===== src/rtl/reg_xfer_seq.sv =====
// reg_xfer_seq: sequences register COPY/SWAP transfers over split hi/lo data buses.
module reg_xfer_seq (
  input  logic       clk,
  input  logic       nreset,
  input  logic       req_valid,
  output logic       req_ready,
  input  logic       req_op,
  input  logic [3:0] req_src,
  input  logic [3:0] req_dst,
  input  logic [7:0] db_hi_in,
  input  logic [7:0] db_lo_in,
  output logic [7:0] db_hi_out,
  output logic [7:0] db_lo_out,
  output logic       db_hi_oe,
  output logic       db_lo_oe,
  output logic       ctl_reg_sel_gp,
  output logic       ctl_reg_sel_gp_16,
  output logic       ctl_reg_gp_oe,
  output logic [2:0] reg_sel,
  output logic       ctl_reg_sel_wz,
  output logic       ctl_reg_sel_pc,
  output logic       ctl_reg_sel_ir,
  output logic       ctl_reg_sel_sys_hi,
  output logic       ctl_reg_sel_sys_lo,
  output logic       ctl_reg_sys_oe,
  output logic       ctl_sw_4d,
  output logic       done,
  output logic       err
);
  typedef enum logic [2:0] {IDLE, RD_A, RD_B, WR_A, WR_B, DONE} state_t;
  state_t state;
  logic [3:0] src, dst, cur;
  logic op, err_r, rd, wr, act, sys, gp, bad;
  logic [15:0] ha, hb, wd, cap;
  // code[3] marks a 16-bit operand; code 15 is the only invalid one
  assign bad = (&req_src) | (&req_dst) | (req_src[3] ^ req_dst[3]);
  assign rd  = (state == RD_A) || (state == RD_B);
  assign wr  = (state == WR_A) || (state == WR_B);
  assign act = rd | wr;
  assign cur = (state == RD_A || state == WR_A) ? src : dst;
  // 8-bit captures are normalised into the low byte so any lane can receive them
  assign cap = cur[3] ? {db_hi_in, db_lo_in} : {8'h00, cur[0] ? db_lo_in : db_hi_in};
  assign wd  = (state == WR_A) ? hb : ha;
  always_ff @(posedge clk) begin
    if (!nreset) begin
      state <= IDLE;
      src   <= '0;
      dst   <= '0;
      op    <= 1'b0;
      err_r <= 1'b0;
      ha    <= '0;
      hb    <= '0;
    end else begin
      case (state)
        IDLE: if (req_valid) begin
          src   <= req_src;
          dst   <= req_dst;
          op    <= req_op;
          err_r <= bad;
          state <= bad ? DONE : RD_A;
        end
        RD_A: begin
          ha    <= cap;
          state <= op ? RD_B : WR_B;
        end
        RD_B: begin
          hb    <= cap;
          state <= WR_A;
        end
        WR_A: state <= WR_B;
        WR_B: state <= DONE;
        default: begin
          err_r <= 1'b0;
          state <= IDLE;
        end
      endcase
    end
  end
  always_comb begin
    sys                = act & cur[3] & cur[2];
    gp                 = act & ~(cur[3] & cur[2]);
    req_ready          = nreset & (state == IDLE);
    ctl_reg_sel_gp     = gp;
    ctl_reg_sel_gp_16  = gp & cur[3];
    ctl_reg_gp_oe      = gp & rd;
    reg_sel            = gp ? (cur[3] ? {cur[1:0], 1'b0} : cur[2:0]) : 3'b000;
    ctl_reg_sel_wz     = sys & (cur[1:0] == 2'd0);
    ctl_reg_sel_pc     = sys & (cur[1:0] == 2'd1);
    ctl_reg_sel_ir     = sys & (cur[1:0] == 2'd2);
    ctl_reg_sel_sys_hi = sys;
    ctl_reg_sel_sys_lo = sys;
    ctl_sw_4d          = sys;
    ctl_reg_sys_oe     = sys & rd;
    db_hi_oe           = wr & (cur[3] | ~cur[0]);
    db_lo_oe           = wr & (cur[3] | cur[0]);
    db_hi_out          = db_hi_oe ? (cur[3] ? wd[15:8] : wd[7:0]) : 8'h00;
    db_lo_out          = db_lo_oe ? wd[7:0] : 8'h00;
    done               = (state == DONE);
    err                = (state == DONE) & err_r;
  end
endmodule


===== config.mk =====
export PLATFORM = asap7
export DESIGN_NAME = reg_xfer_seq
export DESIGN_NICKNAME = d
export VERILOG_FILES = /design/src/rtl/reg_xfer_seq.sv
export SDC_FILE = /design/constraint.sdc
export NUM_CORES = 1
export LEC_CHECK = 0
export BUFFER_PORTS_ARGS = -buffer_cell BUFx3_ASAP7_75t_R
export CAP_MARGIN = 20
export CORE_UTILIZATION = 37
export CORNER = TC
export CTS_CLUSTER_SIZE = 28
export DETAILED_ROUTE_END_ITERATION = 16
export SLEW_MARGIN = 20
export SYNTH_ARGS = -nofsm -noshare
export SYNTH_HDL_FRONTEND = slang
export SYNTH_SLANG_ARGS = --single-unit

===== constraint.sdc =====
# times in ps, capacitances in fF
create_clock -name clk -period 970 [get_ports clk]
set_clock_uncertainty 20 [all_clocks]
set_input_delay 291 -clock clk [delete_from_list [all_inputs] [get_ports clk]]
set_output_delay 291 -clock clk [all_outputs]
set_load 2 [all_outputs]

==> impl_metrics.yaml <==
run_status:
  status: "completed"
route:
  drc: 0
  dr_wl_m3_um: 394
  dr_wl_m4_um: 66
  vias: 2918
  drt-total-wl_um: 806
  wl_per_cell_um: 1.861
  via_per_inst: 6.739
  ant_nets: 0
  drt_pass1_iterations: 3
  drtIter0Drc: 60
  wl_m2_um: 324
cts:
  root_buffer: "BUFx2"
  cts_tree: "built"
  clk_latency_ps: 54
  cts_sinks: 45
  numCtsBuffers: 5
  cts_resized: 0
  cts-htree-levels: 2
  cts_setup_buffers: 0
  cts_buffer_depth: 2
  ctsHoldBuffers: 0
  clk_pin_slew_worst_paths_ps: 38
power:
  vdd_drop_max_v: 0.0008587
  swShare_pct: 33.34
  pwr-share-seq_pct: 45.6
  switchingPower_mw: 0.05031
  power_mw: 0.1509
  clockPowerShare_pct: 16.5
  p_comb_share_pct: 37.9
  leakage_nw: 44.64
  p_int_mw: 0.1005
  power.density_mw_per_mm2: 3374
run:
  drv_cap: 0
sta:
  period_minus_slack_ps: 695.7
  fmax_mhz: 1437
  timing.hold.ws_ps: 54.25
  tightest_slew_ps: 165.6
  rsz0062_at_grt: "false"
  setup_viol: 0
  period_share_pct: 71.72
  relSlewSlack_pct: 48.26
  tns_ps: 0
  finalHoldViolations: 0
  maxSlewViolCount: 0
layout:
  syn2layout_area_growth_pct: 15.34
  layout_commonest_cell: "OA211x2"
  fin_nets: 386
  layout_common_cells: "OA211x2, BUFx3, NAND2x1"
  seq_area_sq_um: 13.12
  finalNonFillerCells: 433
  fillerInstances: 572
  antenna_cells: 0
  multi_input_area_sq_um: 22.18
  drive_gt1_share_pct: 53.20
logic_synthesis:
  synth_comb_area_leader: "compound AO/OA/AOI/OAI gates"
  synthAdderAreaFrac_pct: 0
  syn_inst: 315
  yosysTopAreaCell: "DFFHQNx1"
  yosys.area_share.simple_pct: 24.90
  synth_top_cell_area_share_pct: 33.85
  ys_warn_count: 1
  synth_xor_area_share_pct: 0.4137
  synth_area_sq_um: 38.77
  synthesis.nets: 343
  ys_ff_latch: 45
  synth.distinct_cells: 27
  yosysSeqAreaShare_pct: 33.85
  synth-compound-area-share_pct: 31.89
  netlist_top_cells_area: "DFFHQNx1, OA211x2, NAND2x1, OA21x2, AND2x2"
  syn_area_per_cell_sq_um: 0.1231
global_route:
  grtUsagem3_pct: 13.33
  grtUsagem4_pct: 2.486
  grt_max_degree: 45
  grt_pass1_vias: 2761
  grtUsagem2_pct: 14.72
  grt_use_total_pct: 6.609
  top_usage_layer: "M2"
  overflow: 0
  grt_pass1_wl_um: 1284
worst_hold_path:
  hold_path.class: "flop to flop"
critical_path:
  worstSetupPathType: "input port to primary output"
  crit_required_ps: 659
  critPathArrivalTime_ps: 385
  path_max_fanout: 44
  endpoint_kind: "primary output"
  start_kind: "input port"
die:
  start_util_pct: 38.02
  num_rows: 37
  core_sq_um: 102.0
  fp.dieW_um: 12.24
  die_h_um: 12.24
  die-area_sq_um: 149.7
  ios: 62
placed_design:
  dp_hpwl_um: 582.9
  place_inst: 425
  io_buffers: 61
  routabilityCongestion: 0.5465
-- cells by family (layout without fill, tap and decap cells) --
logic type,after synthesis,after routing
AO/OA/AOI/OAI,112,112
AND/OR/NAND/NOR,106,106
buffers and inverters,51,95
flip-flops,45,45
XOR/XNOR,1,1
-- path summary, 6_finish.rpt --
kind         slack, ps  startpoint  depth (start not counted)         to
min reg2reg         54          op                          2   state[1]
min                 54          op                          2   state[1]
max                274      nreset                          3  req_ready
max reg2reg        637    state[2]                          5      ha[6]
-- synth_stat cells --
library cell  count
AND2x2           18
AND2x4            2
AND3x1           13
AND3x4            1
AND4x1            1
AO21x1           14
AO33x2            1
AOI21x1           5
BUFx2            18
BUFx3             4
BUFx4f            3
BUFx6f            2
DFFHQNx1         45
INVx1            22
INVx2             1
INVx8             1
NAND2x1          60
NAND2x2           1
NOR2x1            1
NOR2x2            1
OA211x2          68
OA21x2           22
OAI21x1           2
OR2x2             3
OR3x1             4
OR4x1             1
XNOR2x2           1
-- layer usage --
metal / up-vias / part of all wire (%)
M7: - / 0
M6: 0 / 0
M5: 0 / 2.6
M4: 23 / 8.2
M3: 131 / 49
M2: 1580 / 40
M1: 1184 / -
-- flip-flops by register name, summed over array words and instances, names as in the netlist --
| signal | count |
|---|---|
| state | 3 |
| dst | 4 |
| ha | 16 |
| op | 1 |
| err_r | 1 |
| src | 4 |
| hb | 16 |
-- layout make-up --
class	instances	share of cell area (%)
Sequential cell	45	29.34
Timing Repair Buffer	63	12.32
Inverter	24	2.608
Clock buffer	8	1.304
Multi-Input combinational cell	219	49.59
Tap cell	74	4.826
-- metrics by stage --
stage / worst slack [ps] / util (%) / instance area (sq um)
after floorplan: 319.9 / - / 38.77
after global placement: 271.0 / 43.29 / 44.13
after detailed placement: 271.0 / 43.29 / 44.13
after CTS: 270.7 / 43.86 / 44.72
after global routing: 264.5 / 43.86 / 44.72
final: 274.3 / 43.86 / 44.72
-- critical path: stages --
cell and delay (ps):
BUFx3 35, AND2x2 37, BUFx3 19
-- power by group through the flow --
stage          Combinational (mW)  Clock (mW)  Sequential [mW]
4_1_cts                    0.0576      0.0254           0.0688
3_5_place_dp               0.0573           0           0.0714
6_report                   0.0572      0.0249           0.0688
3_3_place_gp               0.0573           0           0.0714
2_1_floorplan              0.0498           0           0.0697
5_1_grt                    0.0603      0.0267           0.0692
(Power assumes the default switching activity.)
